===== config.mk =====
export PLATFORM = ihp-sg13g2
export DESIGN_NAME = rom_arbiter_flat
export DESIGN_NICKNAME = d
export VERILOG_FILES = /design/src/rtl/rom_arb_pkg.sv /design/src/rtl/rom_arbiter_if.sv /design/src/rtl/rom_arb_rr.sv /design/src/rtl/rom_arbiter.sv /design/src/flat_wrapper.sv
export SDC_FILE = /design/constraint.sdc
export NUM_CORES = 1
export LEC_CHECK = 0
export BUFFER_PORTS_ARGS = -buffer_cell sg13g2_buf_2
export CAP_MARGIN = 15
export CORE_MARGIN = 30
export CORE_UTILIZATION = 48
export DETAILED_ROUTE_END_ITERATION = 12
export HOLD_SLACK_MARGIN = 0.02
export PLACE_DENSITY_LB_ADDON = 0.08
export SYNTH_ARGS = -nofsm -noshare
export SYNTH_HDL_FRONTEND = slang
export SYNTH_SLANG_ARGS = --single-unit

===== constraint.sdc =====
create_clock -name clock -period 1.2 [get_ports clock]
set_clock_uncertainty 0.1 [all_clocks]
set_input_delay 0.06 -clock clock [delete_from_list [all_inputs] [get_ports clock]]
set_output_delay 0.06 -clock clock [all_outputs]
set_load 0.01 [all_outputs]

===== src/rtl/rom_arb_pkg.sv =====
// Shared types and constants for the two-port ROM arbiter.
package rom_arb_pkg;

  typedef enum logic [1:0] {
    IDLE    = 2'd0,
    WAIT    = 2'd1,
    CAPTURE = 2'd2
  } state_t;

  localparam logic PORT_CPU = 1'b0;
  localparam logic PORT_LDR = 1'b1;

  // Only a plain synchronous ROM (1) or one with an output register (2) exists.
  function automatic bit latency_ok(input int lat);
    return (lat == 1) || (lat == 2);
  endfunction

endpackage


===== src/rtl/rom_arbiter_if.sv =====
// Request/response bundle for both ROM requesters.
// Handshake: a request transfers on a rising edge where reqN_valid && reqN_ready;
// reqN_addr is sampled only then, valid may drop at any time before that, and
// rspN_valid is a single-cycle pulse with no backpressure.
interface rom_arbiter_if #(
  parameter int DATA_WIDTH = 8,
  parameter int ADDR_WIDTH = 12
);
  logic                  req0_valid;
  logic [ADDR_WIDTH-1:0] req0_addr;
  logic                  req0_ready;
  logic                  rsp0_valid;
  logic [DATA_WIDTH-1:0] rsp0_data;

  logic                  req1_valid;
  logic [ADDR_WIDTH-1:0] req1_addr;
  logic                  req1_ready;
  logic                  rsp1_valid;
  logic [DATA_WIDTH-1:0] rsp1_data;

  modport master (
    output req0_valid, req0_addr, req1_valid, req1_addr,
    input  req0_ready, rsp0_valid, rsp0_data,
    input  req1_ready, rsp1_valid, rsp1_data
  );

  modport slave (
    input  req0_valid, req0_addr, req1_valid, req1_addr,
    output req0_ready, rsp0_valid, rsp0_data,
    output req1_ready, rsp1_valid, rsp1_data
  );
endinterface


===== src/rtl/rom_arb_rr.sv =====
// Two-way round-robin picker: a lone requester wins, a tie goes to the port
// that was not granted last.
module rom_arb_rr (
  input  logic [1:0] valid,
  input  logic       last_grant,
  output logic [1:0] sel
);
  assign sel[0] = valid[0] & (~valid[1] | last_grant);
  assign sel[1] = valid[1] & (~valid[0] | ~last_grant);
endmodule


===== src/rtl/rom_arbiter.sv =====
// Shares one synchronous-read ROM between the Z80 port (0) and the loader
// port (1), one read at a time, covering the ROM's fixed read latency.
module rom_arbiter
  import rom_arb_pkg::*;
#(
  parameter int DATA_WIDTH  = 8,
  parameter int ADDR_WIDTH  = 12,
  parameter int ROM_LATENCY = 1
) (
  input  logic                  clock,
  input  logic                  reset_n,
  rom_arbiter_if.slave          bus,
  output logic [ADDR_WIDTH-1:0] rom_address,
  input  logic [DATA_WIDTH-1:0] rom_data,
  output logic                  busy,
  output state_t                fsm_state
);

  generate
    if (!latency_ok(ROM_LATENCY)) begin : g_bad_latency
      $fatal(1, "rom_arbiter: ROM_LATENCY must be 1 or 2");
    end
  endgenerate

  state_t     state;
  logic       gnt;
  logic       last_grant;
  logic [1:0] cnt;
  logic [1:0] sel;
  logic       idle;

  rom_arb_rr u_rr (
    .valid      ({bus.req1_valid, bus.req0_valid}),
    .last_grant (last_grant),
    .sel        (sel)
  );

  assign idle           = (state == IDLE);
  assign bus.req0_ready = idle & sel[0];
  assign bus.req1_ready = idle & sel[1];
  assign busy           = ~idle;
  assign fsm_state      = state;

  always_ff @(posedge clock or negedge reset_n) begin
    if (!reset_n) begin
      state          <= IDLE;
      rom_address    <= '0;
      gnt            <= PORT_CPU;
      last_grant     <= PORT_LDR;
      cnt            <= 2'd0;
      bus.rsp0_valid <= 1'b0;
      bus.rsp1_valid <= 1'b0;
      bus.rsp0_data  <= '0;
      bus.rsp1_data  <= '0;
    end else begin
      bus.rsp0_valid <= 1'b0;
      bus.rsp1_valid <= 1'b0;
      case (state)
        IDLE: begin
          if (bus.req0_valid && bus.req0_ready) begin
            rom_address <= bus.req0_addr;
            gnt         <= PORT_CPU;
            last_grant  <= PORT_CPU;
            cnt         <= 2'(ROM_LATENCY);
            state       <= WAIT;
          end else if (bus.req1_valid && bus.req1_ready) begin
            rom_address <= bus.req1_addr;
            gnt         <= PORT_LDR;
            last_grant  <= PORT_LDR;
            cnt         <= 2'(ROM_LATENCY);
            state       <= WAIT;
          end
        end
        WAIT: begin
          // rom_address is held here so the ROM output settles undisturbed.
          cnt <= cnt - 2'd1;
          if (cnt == 2'd1) state <= CAPTURE;
        end
        CAPTURE: begin
          if (gnt == PORT_CPU) begin
            bus.rsp0_data  <= rom_data;
            bus.rsp0_valid <= 1'b1;
          end else begin
            bus.rsp1_data  <= rom_data;
            bus.rsp1_valid <= 1'b1;
          end
          state <= IDLE;
        end
        default: state <= IDLE;
      endcase
    end
  end

endmodule


===== src/flat_wrapper.sv =====
// flat-port wrapper written by rule: the top's interface ports become plain ports
module rom_arbiter_flat import rom_arb_pkg::*;
#(
  parameter int DATA_WIDTH  = 8,
  parameter int ADDR_WIDTH  = 12,
  parameter int ROM_LATENCY = 1
)
  (clock, reset_n, rom_address, rom_data, busy, fsm_state, bus_req0_valid, bus_req0_addr, bus_req1_valid, bus_req1_addr, bus_req0_ready, bus_rsp0_valid, bus_rsp0_data, bus_req1_ready, bus_rsp1_valid, bus_rsp1_data);
  rom_arbiter_if #(.DATA_WIDTH(DATA_WIDTH), .ADDR_WIDTH(ADDR_WIDTH)) bus_i ();
  input  logic clock;
  input  logic reset_n;
  output logic [ADDR_WIDTH-1:0] rom_address;
  input  logic [DATA_WIDTH-1:0] rom_data;
  output logic busy;
  output state_t fsm_state;
  input wire logic [$bits(bus_i.req0_valid)-1:0] bus_req0_valid;
  input wire logic [$bits(bus_i.req0_addr)-1:0] bus_req0_addr;
  input wire logic [$bits(bus_i.req1_valid)-1:0] bus_req1_valid;
  input wire logic [$bits(bus_i.req1_addr)-1:0] bus_req1_addr;
  output wire logic [$bits(bus_i.req0_ready)-1:0] bus_req0_ready;
  output wire logic [$bits(bus_i.rsp0_valid)-1:0] bus_rsp0_valid;
  output wire logic [$bits(bus_i.rsp0_data)-1:0] bus_rsp0_data;
  output wire logic [$bits(bus_i.req1_ready)-1:0] bus_req1_ready;
  output wire logic [$bits(bus_i.rsp1_valid)-1:0] bus_rsp1_valid;
  output wire logic [$bits(bus_i.rsp1_data)-1:0] bus_rsp1_data;
  assign bus_i.req0_valid = bus_req0_valid;
  assign bus_i.req0_addr = bus_req0_addr;
  assign bus_i.req1_valid = bus_req1_valid;
  assign bus_i.req1_addr = bus_req1_addr;
  assign bus_req0_ready = bus_i.req0_ready;
  assign bus_rsp0_valid = bus_i.rsp0_valid;
  assign bus_rsp0_data = bus_i.rsp0_data;
  assign bus_req1_ready = bus_i.req1_ready;
  assign bus_rsp1_valid = bus_i.rsp1_valid;
  assign bus_rsp1_data = bus_i.rsp1_data;
  rom_arbiter #(.DATA_WIDTH(DATA_WIDTH), .ADDR_WIDTH(ADDR_WIDTH), .ROM_LATENCY(ROM_LATENCY)) u_core (.clock(clock), .reset_n(reset_n), .bus(bus_i), .rom_address(rom_address), .rom_data(rom_data), .busy(busy), .fsm_state(fsm_state));
endmodule

* Word-level counts from Yosys, hierarchy flattened
Index checks and enable logic that the tools add are counted.
** Operators by class
- Order comparisons :: 0
- Reductions and logical operators :: 10
- Multiply operators :: 0
- Muxes and demuxes :: 13
- Shift operators :: 0
- Equality and inequality tests :: 5
- Bitwise logic cells :: 11
- Add/sub/neg operators :: 1
- Div/mod/pow operators :: 0
** Operators by type and width (count)
- $mux 12 :: 2
- $reduce_and 2->1 :: 5
- $pmux 2 s2 :: 2
- $mux 1 :: 6
- $mux 2 :: 3
- $not 1->1 :: 5
- $and 1x1->1 :: 4
- $eq 2x1->1 const B :: 2
- $reduce_bool 2->1 :: 2
- $ne 3x3->1 const B :: 1
- $eq 2x2->1 const B :: 1
- $logic_and 1x1->1 :: 2
- $logic_not 2->1 :: 1
- $ne 2x1->1 const B :: 1
- $or 1x1->1 :: 2
- $sub 2x1->2 const B :: 1
** Storage, ports and cells
- Word-level logic and storage cells :: 49
- Bits in writable memories :: 0
- Register bits :: 36
- Bits of input ports :: 36
- Output and inout bits :: 35
- Memories :: 0
- Bits in read-only memories :: 0
- Latch bits :: 0

* Depth between registers and ports, before layout
Gate-level depths: netlist (run 1).
- Depth after elaboration :: 8
- Depth in mapped cells :: 6
- Mapped depth without buffers :: 5

* Hierarchy
A second synthesis (run 1) with hierarchy kept.
** Second synthesis, totals
- Cells, all modules :: 112
- Area total of the unflattened synthesis :: 2872.2 µm²
** Modules (own cells, without submodules)
- rom_arbiter :: seq. area each 1763.6 µm², area an instance 2839.5 µm², instances 1, cells each 108
- rom_arb_rr :: seq. area each 0.0 µm², area an instance 32.7 µm², instances 1, cells each 4

* Worst setup path after synthesis (run 1)
No wires, ideal clock.
- Path kind :: register to register
- Start point :: register u_core.state[1], in the netlist u_core.fsm_state[1]
- End point :: register u_core.bus.rsp0_data[0] (netlist name)
- Path slack :: 236 ps
- Arrival time :: 742 ps
- Buffers on the path :: 1
- Period minus slack after synthesis :: 964 ps
- Library setup time :: 122 ps
- Data required time :: 978 ps
- Cell stages (with the launch flop) :: 5
- Cells stage by stage :: dfrbpq_1 > nor2b_1 > nor2b_1 > buf_2 > mux2_1
** On the way
- Word-level cells in the longest chain between the ends :: 2
** RTL lines
- from (decl) :: RTL line rom_arbiter.sv:25 : state_t state;
- from (signal assigned) :: RTL line rom_arbiter.sv:46 : state <= IDLE;
- from (signal assigned) :: RTL line rom_arbiter.sv:65 : state <= WAIT;
- from (signal assigned) :: RTL line rom_arbiter.sv:71 : state <= WAIT;
- $eq 2x2->1 :: RTL line rom_arbiter.sv:58 : case (state)
- $reduce_and 2->1 (no source line)
Every way passes these cells.
A chain may end at the register's enable or synchronous reset.

* Final worst setup path (run 1)
- Start point :: register u_core.state[0], in the netlist u_core.fsm_state[0]
- End point :: register u_core.rom_address[8]
** On the way
- Word-level cells in the longest chain between the ends :: 5
- Elaborated cells between the ends (all ways) :: 8
- Classes of those cells :: mux: 1; bitwise: 2; reduce/logical: 5
** RTL lines
- $logic_not 2->1 (*) :: RTL line rom_arbiter.sv:38, rom_arbiter.sv:58
- $and 1x1->1, on equally long branches :: RTL line rom_arbiter.sv:40, rom_arbiter.sv:39
- $logic_and 1x1->1, on equally long branches :: RTL line rom_arbiter.sv:66, rom_arbiter.sv:60
- $reduce_bool 2->1 (no source line)
- $reduce_and 2->1 (no source line)
- to (signal assigned) :: RTL line rom_arbiter.sv:61 : rom_address <= bus.req0_addr;
- to (signal assigned) :: RTL line rom_arbiter.sv:67 : rom_address <= bus.req1_addr;
- to (decl) :: RTL line rom_arbiter.sv:13 : output logic [ADDR_WIDTH-1:0] rom_address,
Every way passes the cells marked *; elsewhere a longest branch is shown, timed or not.

==> results of run 1 <==
## per-layer routing
layer | share of wire | global-route usage | wire [um]
Metal3 | 0.43 | 0.0840 | 3160
Metal4 | 0.025 | 0 | 182
Metal5 | 0 | 0 | 0
Metal2 | 0.54 | 0.141 | 3960
## layout by cell type (no fill, tap or decap)
cell | netlist | final
a21o_1 | 1 | 1
a21oi_1 | 3 | 3
a21oi_2 | 6 | 6
a22oi_1 | 12 | 12
and3_1 | 1 | 1
buf_1 | 2 | 8
buf_2 | 5 | 73
buf_4 | 0 | 11
buf_8 | 1 | 1
dfrbpq_1 | 36 | 36
dlygate4sd3_1 | 0 | 33
inv_1 | 13 | 17
inv_2 | 1 | 1
mux2_1 | 17 | 17
nand2_1 | 18 | 18
nand2b_1 | 2 | 2
nand3_1 | 2 | 2
nor2_1 | 1 | 1
nor2_2 | 1 | 1
nor2b_1 | 2 | 2
nor3_1 | 1 | 1
o21ai_1 | 4 | 4
xor2_1 | 1 | 1
## through the flow
| stage | hold slack (ns) | area, um2 | utilization | worst slack, ns |
|---|---|---|---|---|
| floorplan | 0.0570 | 2770 | - | 0.236 |
| global placement | 0.132 | 3460 | 0.607 | 0.173 |
| detailed placement | 0.136 | 3460 | 0.607 | 0.126 |
| CTS | 0.0576 | 4150 | 0.728 | 0.110 |
| global route | 0.0774 | 4150 | 0.728 | 0.00837 |
| finish | 0.0719 | 4150 | 0.728 | 0.101 |
## synthesized netlist by cell type
| cell | count | area, um2 |
|---|---|---|
| a21o_1 | 1 | 12.7 |
| a21oi_1 | 3 | 27.2 |
| a21oi_2 | 6 | 87.1 |
| a22oi_1 | 12 | 130 |
| and3_1 | 1 | 12.7 |
| buf_1 | 2 | 14.5 |
| buf_2 | 5 | 45.4 |
| buf_8 | 1 | 23.6 |
| dfrbpq_1 | 36 | 1760 |
| inv_1 | 13 | 70.8 |
| inv_2 | 1 | 7.26 |
| mux2_1 | 17 | 308 |
| nand2_1 | 18 | 131 |
| nand2b_1 | 2 | 18.1 |
| nand3_1 | 2 | 18.1 |
| nor2_1 | 1 | 7.26 |
| nor2_2 | 1 | 10.9 |
| nor2b_1 | 2 | 18.1 |
| nor3_1 | 1 | 9.07 |
| o21ai_1 | 4 | 36.3 |
| xor2_1 | 1 | 14.5 |
## report_power, final
group	internal, mW	switching, mW
Combinational	0.745	0.689
Clock	0.284	0.276
Sequential	2.40	0.198
Total	3.43	1.16
## logic make-up (layout without fill, tap and decap cells)
kind of cell | count (synthesis) | in the layout | share of synthesized area
flops | 36 | 36 | 0.637
simple gates | 28 | 28 | 0.0813
compound gates | 26 | 26 | 0.106
xor+xnor | 1 | 1 | 0.00525
mux | 17 | 17 | 0.111
buf+inv | 22 | 144 | 0.0584
## final timing paths
kind | startpoint | end | slack [ns]
setup / recovery | u_core.fsm_state[0] | u_core.rom_address[8] | 0.10
min in group asynchronous | reset_n | u_core.rom_address[3] | 0.36
hold reg to reg | u_core.rom_address[0] | u_core.rom_address[0] | 0.19
setup reg to reg | u_core.fsm_state[0] | u_core.rom_address[8] | 0.10
max in group asynchronous | reset_n | u_core.rom_address[0] | 0.35
hold / removal | bus_req0_valid | u_core.last_grant | 0.07
## flip-flops by register name, indices dropped and copies added (netlist names)
signal	flops
u_core.bus.rsp0_data	8
u_core.bus.rsp0_valid	1
u_core.bus.rsp1_data	8
u_core.bus.rsp1_valid	1
u_core.cnt	2
u_core.fsm_state	2
u_core.gnt	1
u_core.last_grant	1
u_core.rom_address	12
## layout make-up
class | count | area (um2)
Timing Repair Buffer | 117 | 1310
Sequential cell | 36 | 1760
Clock inverter | 4 | 21.8
Fill cell | 248 | 1550
Inverter | 14 | 78.0
Multi-Input combinational cell | 72 | 842
Clock buffer | 9 | 131
## critical path, cell delays in order, from the launching register on
cell	delay [ns]
dfrbpq_1	0.21
nor2_2	0.10
nand3_1	0.13
inv_2	0.11
buf_2	0.16
a21oi_2	0.08
a22oi_1	0.08
## repair_timing
action | 4_1_cts | 5_1_grt
hold buffers | 33 | 0
gates resized for setup | 0 | 0
hold endpoints to repair | 33 | 0
==> key figures, run 1 <==
Timing
  – Unrepaired setup endpoints after global routing: false
  – Shortest period the worst path allows: between 1 and 1.5 ns
  – Final Cycle Share: 0.916
  – Setup TNS Final: 0 ns
  – Fmax: slightly above 900 MHz
  – Setup violators final: 0
  – Measured slew at the worst slew-check pin: about 0.25 ns
  – Max-slew headroom: 0.902
  – Final hold violations: 0
  – Max Slew Vio Count: 0
  – Max-fanout violation count: 0

Routing
  – Final ANT Viol Nets: 0
  – Vias/cell: around 5.5
  – Total Routed Length: ~7.3 mm
  – Starting DRT DRC Count: 86
  – Routed WL per cell: between 20 and 30 um
  – DR vias: 1383
  – Remaining DRCs: 0
  – First-pass DRT Iterations: 4

Placed design
  – Placed cell count: 206
  – Final GP Congestion: roughly 0.53
  – HPWL Detailed: between 5 and 6 mm
  – PortBufs: 70

Power
  – Worst ir drop on vdd: around 4.4 mV
  – Lkg Pwr: ~140 nW
  – Cell area power density: 1110 mW/mm2
  – Pwr Total: 4.60 mW

Critical path
  – Worst setup SP type: flip-flop
  – Crit end category: flip-flop
  – Max FO, Critical Path: 8
  – Crit Path Category: flip-flop to flip-flop
  – Crit path DAT: approximately 1.1 ns
  – CP required: ~1.2 ns
  – R2R cell count: 6

Clocking
  – Post-CTS setup buffers: 0
  – Max clock buf depth: 2
  – Clock sinks: 36
  – Num CTS Buffers: 9
  – Clock transition at path regs: around 0.040 ns
  – Worst skew pair latency: around 0.22 ns
  – CTS root buf: buf_4
  – H-Tree Depth: 3
  – CTS tree: done

Floorplan
  – Die ar.: roughly 0.018 mm2
  – Initial Util: 0.486
  – Site Rows: 20
  – Ports: slightly above 70
  – Well-Tap Cells: 0
  – Die H: between 100 and 150 um
  – DIE WIDTH: between 100 and 150 um
  – Total core area: approximately 0.0057 mm2

Global route
  – Pin count of the biggest net entering global routing: 9
  – GRT Overall Usage: 0.0545
  – Total gr overflow: 0
  – First-pass GRT wire length: about 10 mm
  – Initial antenna violation count: 0
  – Number of global-route vias before repair: approximately 1400

Status
  – Status: complete, no violations

Cells and area
  – Total Nets Final: around 290
  – Share of layout cells above drive strength 1: 0.369
  – Area Growth Syn to Fin: 49.9%
  – Ant. Diodes: 0
  – Fin cells: 252

Logic synthesis
  – Sequential-to-total area share from yosys stat: 0.637
  – Post-Syn Area: between 0.002 and 0.003 mm2
  – Syn_area_per_cell: approximately 21 um2
  – Synth Net Count: 166
  – Synth cell types: 21
  – Number of synthesized register bits: 36
  – Syn Inst Count: 130
  – Yosys Warn Count: 1

Job
  – Max-Cap Viols: 0

Worst hold path
  – Hold/Removal Path Class: input pin to flip-flop
  – Min-Delay Path Depth: 4
No activity file was read; power rests on OpenSTA's default activity.
==> run 2: changes to the inputs <==
--- a/config.mk
+++ b/config.mk
@@ -5,7 +5,7 @@
 export SDC_FILE = /design/constraint.sdc
 export NUM_CORES = 1
 export LEC_CHECK = 0
-export BUFFER_PORTS_ARGS = -buffer_cell sg13g2_buf_2
+export BUFFER_PORTS_ARGS = -buffer_cell sg13g2_buf_1
 export CAP_MARGIN = 15
 export CORE_MARGIN = 30
 export CORE_UTILIZATION = 48
==> key figures, run 2 (same netlist as run 1, synthesis figures left out) <==
Critical path
  – CP required: 1.20 ns (was 1.19 ns)
  – Crit path DAT: 1.08 ns (was 1.09 ns)
  – Crit-path cells: nor2_2 > nand3_1 > buf_1 > buf_1 > nand2_1 > a22oi_1 (was nor2_2 > nand3_1 > inv_2 > buf_2 > a21oi_2 > a22oi_1)
  – Slowest CP cell: dfrbpq_1 (unchanged)
  – Delay of the slowest critical-path stage: 0.20 ns (was 0.21 ns)
  – Crit end category: flip-flop (unchanged)
  – Worst setup SP type: flip-flop (unchanged)
  – CP dominant cell by count: buf_1
  – Delay-heaviest family, CP: simple AND/OR/NAND/NOR gates (was buffers and inverters)
  – Max FO, Critical Path: 8 (unchanged)
  – Crit Path Category: flip-flop to flip-flop (unchanged)
  – CP Buf/Inv Count: 2 (unchanged)

Floorplan
  – Initial Util: 0.486 (unchanged)
  – DIE WIDTH: 136 um (unchanged)
  – Site Rows: 20 (unchanged)
  – Well-Tap Cells: 0 (unchanged)
  – Ports: 71 (unchanged)
  – Die ar.: 0.0185 mm2 (unchanged)
  – Die H: 136 um (unchanged)
  – Total core area: 0.00570 mm2 (unchanged)

Timing
  – Max-slew headroom: 0.859 (was 0.902)
  – Final Cycle Share: 0.899 (was 0.916)
  – Max Slew Vio Count: 0 (unchanged)
  – Setup violators final: 0 (unchanged)
  – Max-fanout violation count: 0 (unchanged)
  – Final hold violations: 0 (unchanged)
  – Fmax: 927 MHz (was 910 MHz)
  – Shortest period the worst path allows: 1.08 ns (was 1.10 ns)
  – Setup TNS Final: 0 ns (unchanged)
  – Unrepaired setup endpoints after global routing: false (unchanged)
  – Measured slew at the worst slew-check pin: 0.353 ns (was 0.245 ns)

Cells and area
  – Regs by FF count: u_core.rom_address: 12 flops, u_core.bus.rsp0_data: 8 flops, u_core.bus.rsp1_data: 8 flops (unchanged)
  – Area Growth Syn to Fin: 44.7% (was 49.9%)
  – Leading cell type in the layout, fill and taps excluded: buf_1 (was buf_2)
  – Cell area after layout: 0.00400 mm2 (was 0.00415 mm2)
  – Largest register by flop count: u_core.rom_address (unchanged)
  – Total Nets Final: 286 (unchanged)
  – Ant. Diodes: 0 (unchanged)
  – Number of flip-flops in the largest register: 12 (unchanged)
  – Share of layout cells above drive strength 1: 0.0952 (was 0.369)
  – Most frequent cells in the layout: buf_1 (77), dfrbpq_1 (36), dlygate4sd3_1 (33) (was buf_2 (73), dfrbpq_1 (36), dlygate4sd3_1 (33))
  – Fill cell count: 257 (was 248)

Clocking
  – CTS root buf: buf_4 (unchanged)
  – Max clock buf depth: 2 (unchanged)
  – Worst skew pair latency: 0.22 ns (about the same)
  – Clock transition at path regs: 0.04 ns (about the same)
  – Cts repair resizes: 0 (unchanged)
  – H-Tree Depth: 3 (unchanged)
  – CTS tree: done (unchanged)
  – Clock sinks: 36 (unchanged)
  – Num CTS Buffers: 9 (unchanged)

Routing
  – Final ANT Viol Nets: 0 (unchanged)
  – First-pass DRT Iterations: 4 (unchanged)
  – Total Routed Length: 7.11 mm (was 7.31 mm)
  – Starting DRT DRC Count: 104 (was 86)
  – Routed WL per cell: 28.2 um (was 29.0 um)
  – Remaining DRCs: 0 (unchanged)
  – Vias/cell: 5.43 (was 5.49)
  – Routed wl Metal4: 225 um (was 182 um)
  – DR vias: 1369 (was 1383)
  – Routed length on Metal2: 3.75 mm (was 3.96 mm)
  – Metal3 wire length: 3.13 mm (was 3.16 mm)

Global route
  – Number of global-route vias before repair: 1468 (was 1411)
  – Initial antenna violation count: 0 (unchanged)
  – Total gr overflow: 0 (unchanged)
  – First-pass GRT wire length: 10.7 mm (was 10.4 mm)
  – GRT Overall Usage: 0.0561 (was 0.0545)
  – Pin count of the biggest net entering global routing: 9 (unchanged)

Power
  – Sequential share of power: 0.580 (was 0.566)
  – Worst ir drop on vdd: 9.23 mV (was 4.44 mV)
  – Lkg Pwr: 137 nW (was 135 nW)
  – Sw Share: 0.258 (was 0.253)
  – Comb power frac: 0.294 (was 0.312)
  – Cell area power density: 1110 mW/mm2 (about the same)
  – Clock network fraction of total power: 0.126 (was 0.122)
  – P_sw: 1.15 mW (was 1.16 mW)
  – Internal Pwr Total: 3.31 mW (was 3.43 mW)

Job
  – Max-Cap Viols: 0 (unchanged)

Placed design
  – HPWL Detailed: 5.39 mm (was 5.45 mm)
  – PortBufs: 70 (unchanged)
  – Placement Cell Area: 0.00331 mm2 (was 0.00346 mm2)
  – Final GP Congestion: 0.533 (was 0.530)

Worst hold path
  – Hold/Removal Path Class: input pin to flip-flop (unchanged)

Status
  – Status: complete, no violations (unchanged)
## run 2: cell count changes in the layout (fill, tap and decap cells not counted)
cell,change
buf_1,+69
buf_2,-67
buf_4,-1
buf_8,-1
## run 2: power by group through the flow
| stage | combinational [mW] | clock [mW] | sequential [mW] |
|---|---|---|---|
| 3_3_place_gp | 1.24 | 0 | 2.59 |
| 6_report | 1.31 | 0.562 | 2.59 |
| 2_1_floorplan | 0.650 | 0 | 2.68 |
| 4_1_cts | 1.33 | 0.582 | 2.60 |
| 3_5_place_dp | 1.26 | 0 | 2.62 |
| 5_1_grt | 1.45 | 0.633 | 2.64 |
## run 2: stage by stage
step / worst slack (ns) / utilization / power, mW / hold slack, ns / instances
final: 0.121 / 0.703 / 4.46 / 0.0943 / 252
after detailed placement: 0.141 / 0.581 / 3.88 / 0.132 / 206
after floorplan: 0.236 / - / 3.33 / 0.0570 / 130
after global placement: 0.165 / 0.581 / 3.83 / 0.129 / 206
after CTS: 0.118 / 0.703 / 4.51 / 0.0780 / 252
after global routing: 0.0342 / 0.703 / 4.72 / 0.0985 / 252
## run 2: cell type report
type	count	area, um2	area share
Sequential cell	36	1760	0.441
Timing Repair Buffer	117	1170	0.291
Multi-Input combinational cell	72	842	0.210
Clock buffer	9	131	0.0326
Inverter	14	78.0	0.0195
Clock inverter	4	21.8	0.00544
## run 2: worst reg2reg max path, stage delays in order, from the launching register on
cell and delay [ns]:
dfrbpq_1 0.20, nor2_2 0.10, nand3_1 0.13, buf_1 0.12
buf_1 0.16, nand2_1 0.09, a22oi_1 0.06
## run 2: what timing repair did
item                      CTS  global route
setup buffers               0             0
hold buffers               33             0
hold endpoints to repair   32             0
## run 2: worst paths after layout
path	start	endpoint	slack [ns]	depth (start not counted)
max in group asynchronous	reset_n	u_core.bus.rsp0_data[5]	0.26	4
min	bus_req1_valid	u_core.gnt	0.09	3
min in group asynchronous	reset_n	u_core.rom_address[2]	0.37	2
max reg2reg	u_core.fsm_state[0]	u_core.rom_address[10]	0.12	6
min reg2reg	u_core.rom_address[11]	u_core.rom_address[11]	0.19	2
max	u_core.fsm_state[0]	u_core.rom_address[10]	0.12	6
## run 2: metal layers
metal,track usage,share of wire
Metal5,0,0
Metal4,0,0.032
Metal3,0.0895,0.44
Metal2,0.141,0.53
